File: config.mk
export PLATFORM = asap7
export DESIGN_NAME = oclib_ready_valid_pipeline
export DESIGN_NICKNAME = d
export VERILOG_FILES = /design/src/rtl/oclib_pkg.sv /design/src/rtl/oclib_ready_valid_stage.sv /design/src/rtl/oclib_ready_valid_pipeline.sv
export SDC_FILE = /design/constraint.sdc
export NUM_CORES = 1
export LEC_CHECK = 0
export BUFFER_PORTS_ARGS = -buffer_cell BUFx2_ASAP7_75t_R
export CAP_MARGIN = 30
export CORE_MARGIN = 1
export CORE_UTILIZATION = 31
export CORNER = TC
export DETAILED_ROUTE_END_ITERATION = 6
export GPL_TIMING_DRIVEN = 0
export PLACE_DENSITY = 0.51
export SETUP_SLACK_MARGIN = 15.0
export SLEW_MARGIN = 20
export SYNTH_ARGS = -nofsm -noshare
export SYNTH_HDL_FRONTEND = slang
export SYNTH_SLANG_ARGS = --single-unit
File: constraint.sdc
# times in ps, capacitances in fF
create_clock -name clock -period 485 [get_ports clock]
set_clock_uncertainty 10 [all_clocks]
set_input_delay 0 -clock clock [delete_from_list [all_inputs] [get_ports clock]]
set_output_delay 0 -clock clock [all_outputs]
set_load 10 [all_outputs]
File: src/rtl/oclib_pkg.sv
// oclib_pkg: shared constants and helpers for the oclib ready/valid blocks
package oclib_pkg;
  localparam bit True = 1'b1;
  localparam bit False = 1'b0;
  function automatic int clog2_min1(input int n);
    return (n <= 2) ? 1 : $clog2(n);
  endfunction
endpackage

File: src/rtl/oclib_ready_valid_stage.sv
// oclib_ready_valid_stage: one 2-entry retime stage (head + skid) with flop-driven data and ready
module oclib_ready_valid_stage import oclib_pkg::*; #(
  parameter int Width = 1
) (
  input  logic             clock,
  input  logic             resetN,
  input  logic             flush,
  input  logic [Width-1:0] upData,
  input  logic             upValid,
  output logic             upReady,
  output logic [Width-1:0] dnData,
  output logic             dnValid,
  input  logic             dnReady,
  output logic [1:0]       occNext
);
  logic [1:0] occ_q, occ_d;
  logic ready_q, ready_d;
  logic [Width-1:0] head_q, head_d, skid_q, skid_d;
  logic push, pop;
  assign upReady = ready_q && !flush;
  assign dnValid = occ_q != 2'd0;
  assign dnData = head_q;
  assign occNext = occ_d;
  // push and pop together only happen at occupancy 1, where the head is replaced
  always_comb begin
    push = upValid && upReady;
    pop = dnValid && dnReady;
    occ_d = flush ? 2'd0 : occ_q + {1'b0, push} - {1'b0, pop};
    ready_d = occ_d != 2'd2;
    head_d = (push && (occ_q == 2'd0 || pop)) ? upData : (pop && occ_q == 2'd2) ? skid_q : head_q;
    skid_d = (push && !pop && occ_q == 2'd1) ? upData : skid_q;
  end
  always_ff @(posedge clock or negedge resetN) begin
    if (!resetN) begin
      occ_q <= 2'd0;
      ready_q <= 1'b0;
    end else begin
      occ_q <= occ_d;
      ready_q <= ready_d;
    end
  end
  always_ff @(posedge clock) begin
    head_q <= head_d;
    skid_q <= skid_d;
  end
endmodule

File: src/rtl/oclib_ready_valid_pipeline.sv
// oclib_ready_valid_pipeline: cascade of Stages skid-buffered retime stages; Stages=0 is a wire
module oclib_ready_valid_pipeline import oclib_pkg::*; #(
  parameter int Width = 1,
  parameter int Stages = 1,
  parameter int CountWidth = clog2_min1(2 * Stages + 1)
) (
  input  logic                  clock,
  input  logic                  resetN,
  input  logic                  flush,
  input  logic [Width-1:0]      inData,
  input  logic                  inValid,
  output logic                  inReady,
  output logic [Width-1:0]      outData,
  output logic                  outValid,
  input  logic                  outReady,
  output logic [CountWidth-1:0] count
);
  logic [Width-1:0] dat [Stages+1];
  logic vld [Stages+1];
  logic rdy [Stages+1];
  logic [CountWidth-1:0] sum [Stages+1];
  logic [CountWidth-1:0] count_q, count_d;
  assign dat[0] = inData;
  assign vld[0] = inValid;
  assign rdy[Stages] = outReady;
  assign sum[0] = '0;
  assign inReady = rdy[0];
  assign outData = dat[Stages];
  assign outValid = vld[Stages];
  assign count = count_q;
  for (genvar g = 0; g < Stages; g++) begin : g_stage
    logic [1:0] occ_n;
    oclib_ready_valid_stage #(.Width(Width)) u_stage (
      .clock(clock), .resetN(resetN), .flush(flush),
      .upData(dat[g]), .upValid(vld[g]), .upReady(rdy[g]),
      .dnData(dat[g+1]), .dnValid(vld[g+1]), .dnReady(rdy[g+1]),
      .occNext(occ_n)
    );
    assign sum[g+1] = sum[g] + CountWidth'(occ_n);
  end
  // registering the next-state sum keeps count equal to the beats held after each edge
  always_comb count_d = sum[Stages];
  always_ff @(posedge clock or negedge resetN) begin
    if (!resetN) count_q <= '0;
    else count_q <= count_d;
  end
endmodule

# Yosys cells after proc, flatten, opt, wreduce, memory -nomap -nowiden
# Index checks and enable logic that the tools add are counted.
[classes]
n_addsub = 2
eq_ne = 3
muxes = 3
reduce_logical = 13
[ops]
columns = ["op", "n"]
rows = [
  ["$logic_and A1 B1 Y1", 7],
  ["$reduce_bool A2 Y1", 2],
  ["$add A2 B1 Y2", 1],
  ["$eq A2 B1 Y1 const B", 1],
  ["$eq A2 B2 Y1 const B", 1],
  ["$logic_not A1 Y1", 2],
  ["$logic_not A2 Y1", 1],
  ["$mux W1", 2],
  ["$mux W2", 1],
  ["$ne A2 B2 Y1 const B", 1],
  ["$sub A2 B1 Y2", 1],
  ["$logic_or A1 B1 Y1", 1],
]
[word_totals]
register_bits = 5
in_bits = 6
out_inout_bits = 5
elab_cells = 25

# Depth between registers and ports, before layout
# Gate-level depths: netlist of run 1.
[logic_depth]
depth_word = 7
ltp_mapped = 5
ltp_nobuf = 5

# By module
# A second synthesis of run 1 with hierarchy kept.
[unflattened]
cells_unflattened = 42
hier_area_um2 = 5.876
[by_module_without_submodules]
columns = ["mod", "instances", "cells_per_inst", "area_per_inst_um2", "seq_area_each_um2"]
rows = [
  ["oclib_ready_valid_stage", 1, 37, 4.928, 1.720],
  ["oclib_ready_valid_pipeline", 1, 5, 0.948, 0.758],
]

# Worst setup path after synthesis of run 1
# OpenSTA, ideal clock, no wires.
[synth_timing]
path_kind = "reg2reg"
start = "register g_stage[0].u_stage.occ_q[0]"
end = "register g_stage[0].u_stage.occ_q[1]"
setup_time_ps = 21.7
arrival_ps = 196.2
required_time_ps = 453.3
path_slack_ps = 257.0
path_stages_with_launch = 5
n_path_buf = 0
synth_period_minus_slack_ps = 228.0
cell_sequence = "DFFASRHQNx1 > INVx4 > AND3x1 > OR2x2 > AND4x2"
[synth_between]
elab_chain_len = 4
elab_cells_between_ends = 5
cone_classes = "add/sub: 2; mux: 1; reduce/logical: 2"
[synth_rtl]
columns = ["element", "line_no", "rtl"]
rows = [
  ["start, declared", "oclib_ready_valid_stage.sv:16", "logic [1:0] occ_q, occ_d;"],
  ["start signal, assigned", "oclib_ready_valid_stage.sv:35", "occ_q <= 2'd0;"],
  ["start signal, assigned", "oclib_ready_valid_stage.sv:38", "occ_q <= occ_d;"],
  ["parallel branches: the longest is 2 deep, another holds $add A2 B1 Y2", "--", ""],
  ["$sub A2 B1 Y2 (*)", "oclib_ready_valid_stage.sv:28", "occ_d = flush ? 2'd0 : occ_q + {1'b0, push} - {1'b0, pop};"],
  ["$mux W2 (*)", "oclib_ready_valid_stage.sv:28", ""],
  ["net count_d[1]", "oclib_ready_valid_pipeline.sv:22", "logic [CountWidth-1:0] count_q, count_d;"],
]
# Mark *: on every way through the listed nets, which the timed path passes.
# A chain may end at the register's enable or synchronous reset.

# Worst setup path in the final report of run 1
[layout_timing]
start = "register g_stage[0].u_stage.occ_q[0]"
end = "register g_stage[0].u_stage.skid_q"
[layout_between]
elab_chain_len = 5
elab_cells_between_ends = 6
cone_classes = "eq/ne: 1; reduce/logical: 5"
[layout_rtl]
columns = ["element", "line_no", "rtl"]
rows = [
  ["$reduce_bool A2 Y1", "oclib_ready_valid_stage.sv:21", "assign dnValid = occ_q != 2'd0;"],
  ["$logic_and A1 B1 Y1", "oclib_ready_valid_stage.sv:27", "pop = dnValid && dnReady;"],
  ["$logic_not A1 Y1", "oclib_ready_valid_stage.sv:31", "skid_d = (push && !pop && occ_q == 2'd1) ? upData : skid_q;"],
  ["$logic_and A1 B1 Y1", "oclib_ready_valid_stage.sv:31", ""],
  ["$logic_and A1 B1 Y1 (*)", "oclib_ready_valid_stage.sv:31", ""],
  ["end signal, assigned", "oclib_ready_valid_stage.sv:44", "skid_q <= skid_d;"],
  ["end, declared", "oclib_ready_valid_stage.sv:18", "logic [Width-1:0] head_q, head_d, skid_q, skid_d;"],
]
# Mark *: on every way between the ends. The rest lies on a longest branch, timed or not.

==> results of run 1 <==
[stage by stage]
step	hold slack [ps]	setup WS (ps)	utilization, %
6_report	1.06	248	49.7
3_5_place_dp	-16.5	246	44.3
4_1_cts	0.937	250	49.7
2_1_floorplan	-31.2	257	-
3_3_place_gp	-16.7	249	44.3
5_1_grt	1.30	244	49.7
[routing by layer]
layer	part of all wire [%]	routed length [microns]
M2	35	37
M3	52	55
M4	7.6	8
M5	2.9	3
M6	0	0
M7	0	0
[placed cells by master (no fill, tap or decap), types with 2 or more instances in the layout]
master | synthesis | routed
BUFx2 | 0 | 21
INVx1 | 5 | 5
OA21x2 | 4 | 4
NAND2x1 | 3 | 3
AO21x1 | 3 | 3
OR4x1 | 3 | 3
DFFASRHQNx1 | 3 | 3
TIEHIx1 | 1 | 3
OR2x2 | 2 | 2
AND2x2 | 2 | 2
DFFHQNx1 | 2 | 2
[cell families after synthesis]
family / count (synthesis) / share of synthesized area (%)
other: 1 / 0.880
AO/OA/AOI/OAI: 8 / 15.8
buffers and inverters: 8 / 9.68
XOR/XNOR: 1 / 3.23
flip-flops: 5 / 34.6
AND/OR/NAND/NOR: 17 / 35.8
[sequential cells by signal (all words and copies together) (netlist names)]
| register | count |
|---|---|
| g_stage.u_stage.occ_q | 2 |
| g_stage.u_stage.dnData | 1 |
| g_stage.u_stage.ready_q | 1 |
| g_stage.u_stage.skid_q | 1 |
[area by class of cell]
cell class	count	area (sq um)
fill	98	7.49
multi-input combinational	26	2.73
sequential	5	1.72
timing repair buffer	17	1.24
tap	28	0.816
inverter	8	0.481
clock buffer	4	0.292
tie	3	0.131
[power by group]
part	internal [mW]	leakage (nW)	total, mW	switching (mW)
Clock	0.00823	0.273	0.0129	0.00465
Sequential	0.0120	0.955	0.0132	0.00121
Combinational	0.00614	4.52	0.0137	0.00761
[worst register-to-register path, stage by stage (launching register included)]
cell and delay, ps:
DFFASRHQNx1 87, OR2x2 40, OR4x1 48, NAND2x1 16, OA21x2 23
[worst max path at each step]
stage	from	to	slack [ps]
after global placement	g_stage[0].u_stage.occ_q[0]$_DFF_PN0_	g_stage[0].u_stage.skid_q$_DFFE_PP_	249
after global routing	g_stage[0].u_stage.occ_q[0]$_DFF_PN0_	g_stage[0].u_stage.skid_q$_DFFE_PP_	244
after CTS	g_stage[0].u_stage.occ_q[0]$_DFF_PN0_	g_stage[0].u_stage.skid_q$_DFFE_PP_	250
final	g_stage[0].u_stage.occ_q[0]$_DFF_PN0_	g_stage[0].u_stage.skid_q$_DFFE_PP_	248
after detailed placement	g_stage[0].u_stage.occ_q[0]$_DFF_PN0_	g_stage[0].u_stage.skid_q$_DFFE_PP_	246
after floorplan	g_stage[0].u_stage.occ_q[0]$_DFF_PN0_	g_stage[0].u_stage.occ_q[1]$_DFF_PN0_	257
==> flow_summary.json, run 1 <==
{
  "status": "finished clean",
  "min_period_over_period_pct": 48.8,
  "routed_via_density": 4.68,
  "power_density_mw_per_mm2": 5380,
  "drt_iter0_drc": 0,
  "fin_nets": 70,
  "finalInstanceArea_sq_um": 7.41,
  "overflow": 0,
  "grt_start_max_net_pins": 8,
  "ys_types": 22,
  "use_m4_pct": 2.65,
  "ys_seq_elements": 5,
  "die_h_microns": 6.00,
  "post-place-cells": 80,
  "fmax_ghz": 4.23,
  "core_region_area_sq_um": 14.9,
  "synth_ff_type": "DFFASRHQNx1",
  "synth_area_leaders": "DFFASRHQNx1 (23%), DFFHQNx1 (12%), OA21x2 (8.2%), OR4x1 (6.2%), AO21x1 (5.3%)",
  "cts.clk_slew.worst_paths_ps": 11,
  "crit_required_ps": 498,
  "placed_area_sq_um": 6.60,
  "hp-start": "flush",
  "cts_buffers": 3,
  "crit_path_cell_trace": "OR2x2 -> OR4x1 -> NAND2x1 -> OA21x2",
  "cts_hold_buffers": 7,
  "ys_warn_count": 1,
  "final-hold-violation-count": 0,
  "worst-path-stages": 4,
  "regToRegSetupSlack_ps": 248,
  "syn_to_final_growth_pct": 49.0,
  "dpl.hpwl_microns": 83.5,
  "finalNonFillerCells": 91,
  "grt_use_m3_pct": 8.32,
  "endpoint_kind": "register",
  "vias": 426,
  "worstReg2RegEnd": "g_stage[0].u_stage.skid_q$_DFFE_PP_",
  "tightest_slew_ps": 77.4,
  "busiest_layer": "M3",
  "dieArea_sq_um": 36.0,
  "slew_headroom_pct": 75.8,
  "max_cap_violations": 0,
  "cts-resized-gates": 0,
  "clk-insertion-delay-late_ps": 35,
  "grt_pass1_vias": 430,
  "cts.path.max_buffers": 2,
  "path_max_fanout": 7,
  "min_path_type": "input port to register",
  "cts_tree": "done",
  "slowest_delay_ps": 87,
  "use_m2_pct": 6.76,
  "vdd_drop_max_mv": 1.05,
  "grt.total_usage_pct": 4.00,
  "cts_root_buffer": "BUFx2",
  "syn-cell-area_sq_um": 4.97,
  "synth_most_common_cell": "INVx1",
  "cpMaxStageDelayCell": "DFFASRHQNx1",
  "io_buffers": 10,
  "gp_congestion": 0.481,
  "cts_setup_buffers": 0,
  "crit_buf_inv": 0,
  "htreeDepth": 1,
  "grt_pass1_wl_microns": 174,
  "arrival_ps": 250,
  "remaining_drc_errors": 0,
  "start_kind": "register",
  "rsz0062_at_grt": "no",
  "ys_seq_area_share_pct": 34.6,
  "drive_gt1_share_pct": 58.7,
  "synth_top_area_cell": "DFFASRHQNx1",
  "slew_violations": 0,
  "hold_path_depth": 4,
  "routedWlPerCell_microns": 1.15,
  "synth_commonest_cells": "INVx1 (5), OA21x2 (4)",
  "reg2reg_from": "g_stage[0].u_stage.occ_q[0]$_DFF_PN0_",
  "power_mw": 0.0398,
  "io_pins": 11,
  "antenna_cells": 0,
  "yosysTopAreaCellShare_pct": 22.9,
  "worstSetupPathType": "register to register",
  "die_x_microns": 6.00,
  "cpLargestDelayFamily": "simple AND/OR/NAND/NOR gates",
  "antenna_left": 0,
  "min_to": "g_stage[0].u_stage.occ_q[1]$_DFF_PN0_",
  "finalWirelength_microns": 105,
  "drt-pass1-iter-count": 1,
  "tns_ps": 0,
  "reg2reg_depth": 4,
  "initial_core_util_pct": 33.4,
  "setup_viol": 0,
  "syn_avg_cell_area_sq_um": 0.124,
  "min_period_ps": 237,
  "clock-sinks": 5,
  "rows": 14,
  "leakage_nw": 5.75,
  "async_flop_share_pct": 60.0,
  "postSynthCellCount": 40
}
Note: power is estimated with default switching activity, not from simulation.
==> inputs of run 2 (changes only) <==
Clock period 485 ps to 230 ps, I/O delays scaled along.
==> flow_summary.json, run 2 (synthesized netlist as in run 1, its figures left out) <==
{
  "status": "finished clean",
  "endpoint_kind": "register",
  "finalInstanceArea_sq_um": 7.74,
  "grt_start_max_net_pins": 8,
  "timing.hold.ws_ps": 3.18,
  "cts_buffers": 3,
  "worstSetupPathType": "register to register",
  "drt-pass1-iter-count": 1,
  "htreeDepth": 1,
  "antenna_left": 0,
  "cts_root_buffer": "BUFx2",
  "grt_pass1_vias": 439,
  "core_region_area_sq_um": 14.9,
  "post-place-cells": 80,
  "layout_common_cells": "BUFx2 (21), INVx1 (5), OA21x2 (4)",
  "rsz0062_at_grt": "yes",
  "max_cap_violations": 0,
  "rows": 14,
  "use_m2_pct": 6.96,
  "min_path_type": "input port to register",
  "use_m4_pct": 2.90,
  "overflow": 0,
  "placed_area_sq_um": 6.62,
  "arrival_ps": 219,
  "drt_iter0_drc": 0,
  "antenna_cells": 0,
  "die_h_microns": 6.00,
  "n_fill_cell": 94,
  "min_period_over_period_pct": 91.2,
  "layout_commonest_cell": "BUFx2",
  "grt_use_m3_pct": 8.78,
  "cts-resized-gates": 0,
  "fmax_ghz": 4.77,
  "hold_path_depth": 4,
  "final_core_util_pct": 52.0,
  "cts.clk_slew.worst_paths_ps": 12,
  "hp-start": "flush",
  "tns_ps": 0,
  "fin_nets": 73,
  "io_buffers": 10,
  "dieArea_sq_um": 36.0,
  "gp_congestion": 0.481,
  "power_mw": 0.0857,
  "fin_ws_ps": 20.2,
  "leakage_nw": 6.53,
  "top_register": "g_stage.u_stage.occ_q",
  "busiest_layer": "M3",
  "finalNonFillerCells": 94,
  "grt.total_usage_pct": 4.13,
  "crit_required_ps": 239,
  "die_x_microns": 6.00,
  "dp_worst_setup_slack_ps": -3.47,
  "reg2reg_depth": 5,
  "dpl.hpwl_microns": 82.2,
  "reg2reg_from": "g_stage[0].u_stage.occ_q[0]$_DFF_PN0_",
  "tightest_slew_ps": 51.1,
  "cts.path.max_buffers": 2,
  "power_density_mw_per_mm2": 11100,
  "initial_core_util_pct": 33.4,
  "io_pins": 11,
  "clk-insertion-delay-late_ps": 36,
  "syn_to_final_growth_pct": 55.7,
  "routedWlPerCell_microns": 1.12,
  "grt_pass1_wl_microns": 178,
  "remaining_drc_errors": 0,
  "vias": 444,
  "slew_headroom_pct": 84.0,
  "drive_gt1_share_pct": 60.6,
  "largest_reg_flops": 2,
  "finalWirelength_microns": 105,
  "path_max_fanout": 3,
  "regToRegSetupSlack_ps": 20,
  "final-hold-violation-count": 0,
  "min_to": "g_stage[0].u_stage.occ_q[1]$_DFF_PN0_",
  "vdd_drop_max_mv": 2.21,
  "clock-sinks": 5,
  "slew_violations": 0,
  "worstReg2RegEnd": "g_stage[0].u_stage.occ_q[1]$_DFF_PN0_",
  "cts_tree": "done",
  "routed_via_density": 4.72,
  "setup_viol": 0,
  "start_kind": "register",
  "min_period_ps": 210
}
run 2: cell types whose count changed in the layout (fill, tap and decap cells not counted), sizes merged:
cell,delta
BUF,+3
run 2: critical path, cell delays in order, from the launching register on:
cell and delay (ps):
DFFASRHQNx1 67, BUFx3 29, INVx4 8, AND3x1 25, OR2x2 20, AND4x2 32
run 2: per-layer routing:
layer,vias to the layer above,wire (microns)
M1,185,-
M2,228,34
M3,23,56
M4,8,11
M5,0,2
M6,0,0
M7,-,0
run 2: area by class of cell:
type | instances | area [sq um] | share of cell area, %
multi-input cells | 26 | 2.73 | 35.2
flip-flops and latches | 5 | 1.72 | 22.2
repair buffers | 20 | 1.56 | 20.2
well taps | 28 | 0.816 | 10.5
inverters | 8 | 0.496 | 6.40
clock buffers | 4 | 0.292 | 3.77
tie cells | 3 | 0.131 | 1.69
run 2: what timing repair did:
action | CTS | global route
hold buffers | 7 | 0
endpoints found under the hold margin | 7 | 0
pin swaps | 0 | 1
setup buffers | 2 | 1
endpoints found under the setup margin | 3 | 4
run 2: worst max path at each step:
stage,start,endpoint,slack [ps],cells past startpoint
floorplan,g_stage[0].u_stage.occ_q[0]$_DFF_PN0_,g_stage[0].u_stage.occ_q[1]$_DFF_PN0_,4,4
global placement,g_stage[0].u_stage.occ_q[0]$_DFF_PN0_,g_stage[0].u_stage.skid_q$_DFFE_PP_,-1,4
detailed placement,g_stage[0].u_stage.occ_q[0]$_DFF_PN0_,g_stage[0].u_stage.skid_q$_DFFE_PP_,-3,4
CTS,g_stage[0].u_stage.occ_q[1]$_DFF_PN0_,outValid,16,3
global route,g_stage[0].u_stage.occ_q[0]$_DFF_PN0_,outValid,15,4
finish,g_stage[0].u_stage.occ_q[0]$_DFF_PN0_,g_stage[0].u_stage.occ_q[1]$_DFF_PN0_,20,5
run 2: power breakdown:
| part | switching [mW] | total, mW | internal (mW) | leakage (nW) |
|---|---|---|---|---|
| clock network | 0.0104 | 0.0278 | 0.0174 | 0.273 |
| registers | 0.00182 | 0.0271 | 0.0253 | 0.955 |
| logic | 0.0170 | 0.0308 | 0.0138 | 5.30 |
==> inputs of run 3 (changes only) <==
Settings changed: RECOVER_POWER set to 100.
==> flow_summary.json, run 3 (synthesized netlist as in run 1, its figures left out) <==
{
  "htreeDepth": 1,
  "post-place-cells": 80,
  "combPwrFrac_pct": 35.5,
  "power_mw": 0.0850,
  "grt_pass1_vias": 439,
  "antenna_left": 0,
  "vias": 449,
  "grt_start_max_net_pins": 8,
  "leakage_nw": 6.07,
  "timing.hold.ws_ps": 2.39,
  "routed_via_density": 4.78,
  "core_region_area_sq_um": 14.9,
  "n_fill_cell": 95,
  "swShare_pct": 34.3,
  "cts.clk_slew.worst_paths_ps": 12,
  "grt_pass1_wl_microns": 178,
  "finalNonFillerCells": 94,
  "antenna_cells": 0,
  "setup_viol": 0,
  "slowest_delay_ps": 55,
  "io_buffers": 10,
  "dpl.hpwl_microns": 82.2,
  "rsz0062_at_grt": "yes",
  "start_kind": "register",
  "cts_buffers": 3,
  "fmax_ghz": 4.68,
  "clock-sinks": 5,
  "cts.path.max_buffers": 2,
  "path_max_fanout": 5,
  "io_pins": 11,
  "slew_violations": 0,
  "drt-pass1-iter-count": 1,
  "crit_required_ps": 239,
  "vdd_drop_max_mv": 2.20,
  "fin_ws_ps": 16.5,
  "seqPwrFrac_pct": 31.8,
  "routedWlPerCell_microns": 1.12,
  "gp_congestion": 0.481,
  "layout_common_cells": "BUFx2 (24), INVx1 (5), OA21x2 (4)",
  "rows": 14,
  "die_x_microns": 6.00,
  "arrival_ps": 222,
  "largest_reg_flops": 2,
  "slew_headroom_pct": 84.0,
  "drt_iter0_drc": 0,
  "switchingPower_mw": 0.0291,
  "cts_root_buffer": "BUFx2",
  "initial_core_util_pct": 33.4,
  "cpMaxStageDelayCell": "DFFASRHQNx1",
  "dp_worst_setup_slack_ps": -3.47,
  "crit_path_cell_trace": "OR2x4 -> INVx6 -> AND3x1 -> OR2x2 -> AND4x2",
  "syn_to_final_growth_pct": 52.5,
  "power_density_mw_per_mm2": 11200,
  "worstSetupPathType": "register to register",
  "clk-insertion-delay-late_ps": 36,
  "min_period_over_period_pct": 92.8,
  "top_register": "g_stage.u_stage.occ_q",
  "finalWirelength_microns": 105,
  "p_clk_share_pct": 32.7,
  "die_h_microns": 6.00,
  "overflow": 0,
  "min_path_type": "input port to register",
  "endpoint_kind": "register",
  "dieArea_sq_um": 36.0,
  "grt.total_usage_pct": 4.13,
  "status": "finished clean",
  "max_cap_violations": 0,
  "tightest_slew_ps": 51.1,
  "fin_nets": 73,
  "layout_commonest_cell": "BUFx2",
  "drive_gt1_share_pct": 60.6,
  "remaining_drc_errors": 0,
  "min_period_ps": 214,
  "p_int_mw": 0.0559,
  "cts_tree": "done",
  "tns_ps": 0,
  "final-hold-violation-count": 0
}
## run 3: timing repair
item | 4_1_cts | 5_1_grt
endpoints found under the setup margin | 3 | 4
resized for setup | 0 | 0
pin swaps | 0 | 1
hold buffers | 7 | 0
hold endpoints to repair | 7 | 0
setup buffers | 2 | 1
## run 3: worst max-delay path, delay by kind of cell, from the launching register on
family / cells / cell delay (ps)
and+or+nand+nor: 4 / 119
DFF: 1 / 55
buffers and inverters: 1 / 11
## run 3: worst paths after layout
kind                                                 startpoint                               endpoint  slack, ps  depth (start not counted)
min in group asynchronous                                resetN  g_stage[0].u_stage.occ_q[1]$_DFF_PN0_          6                          5
max in group asynchronous                                resetN  g_stage[0].u_stage.occ_q[0]$_DFF_PN0_        188                          5
min reg2reg                 g_stage[0].u_stage.skid_q$_DFFE_PP_    g_stage[0].u_stage.skid_q$_DFFE_PP_         58                          2
max                        g_stage[0].u_stage.ready_q$_DFF_PN0_  g_stage[0].u_stage.occ_q[1]$_DFF_PN0_         16                          5
min                                                       flush  g_stage[0].u_stage.occ_q[1]$_DFF_PN0_          2                          4
max reg2reg                g_stage[0].u_stage.ready_q$_DFF_PN0_  g_stage[0].u_stage.occ_q[1]$_DFF_PN0_         16                          5
## run 3: stage by stage
stage	utilization, %	area, sq um
6_report	50.9	7.58
5_1_grt	50.9	7.58
4_1_cts	51.0	7.60
3_5_place_dp	44.4	6.62
3_3_place_gp	44.4	6.62
2_1_floorplan	-	5.07
## run 3: per-layer routing
layer | wire (microns) | global-route usage, % | vias up
M7 | 0 | 0 | -
M6 | 0 | 0 | 0
M5 | 2 | 1.49 | 0
M4 | 11 | 2.90 | 8
M3 | 55 | 8.78 | 23
M2 | 35 | 6.96 | 233
M1 | - | - | 185
## run 3: final cells by class
cell class	instances	area, sq um	area share, %
Clock buffer	4	0.292	3.85
Tie cell	3	0.131	1.73
Inverter	8	0.496	6.54
Multi-Input combinational cell	26	2.67	35.2
Sequential cell	5	1.72	22.7
Tap cell	28	0.816	10.8
Timing Repair Buffer	20	1.46	19.2
## run 3: power groups by stage
stage,Combinational [mW],Clock (mW),Sequential [mW]
after floorplan,0.0211,0,0.0279
after global placement,0.0267,0,0.0282
after detailed placement,0.0271,0,0.0283
after CTS,0.0307,0.0278,0.0272
after global routing,0.0313,0.0295,0.0272
final,0.0302,0.0278,0.0270
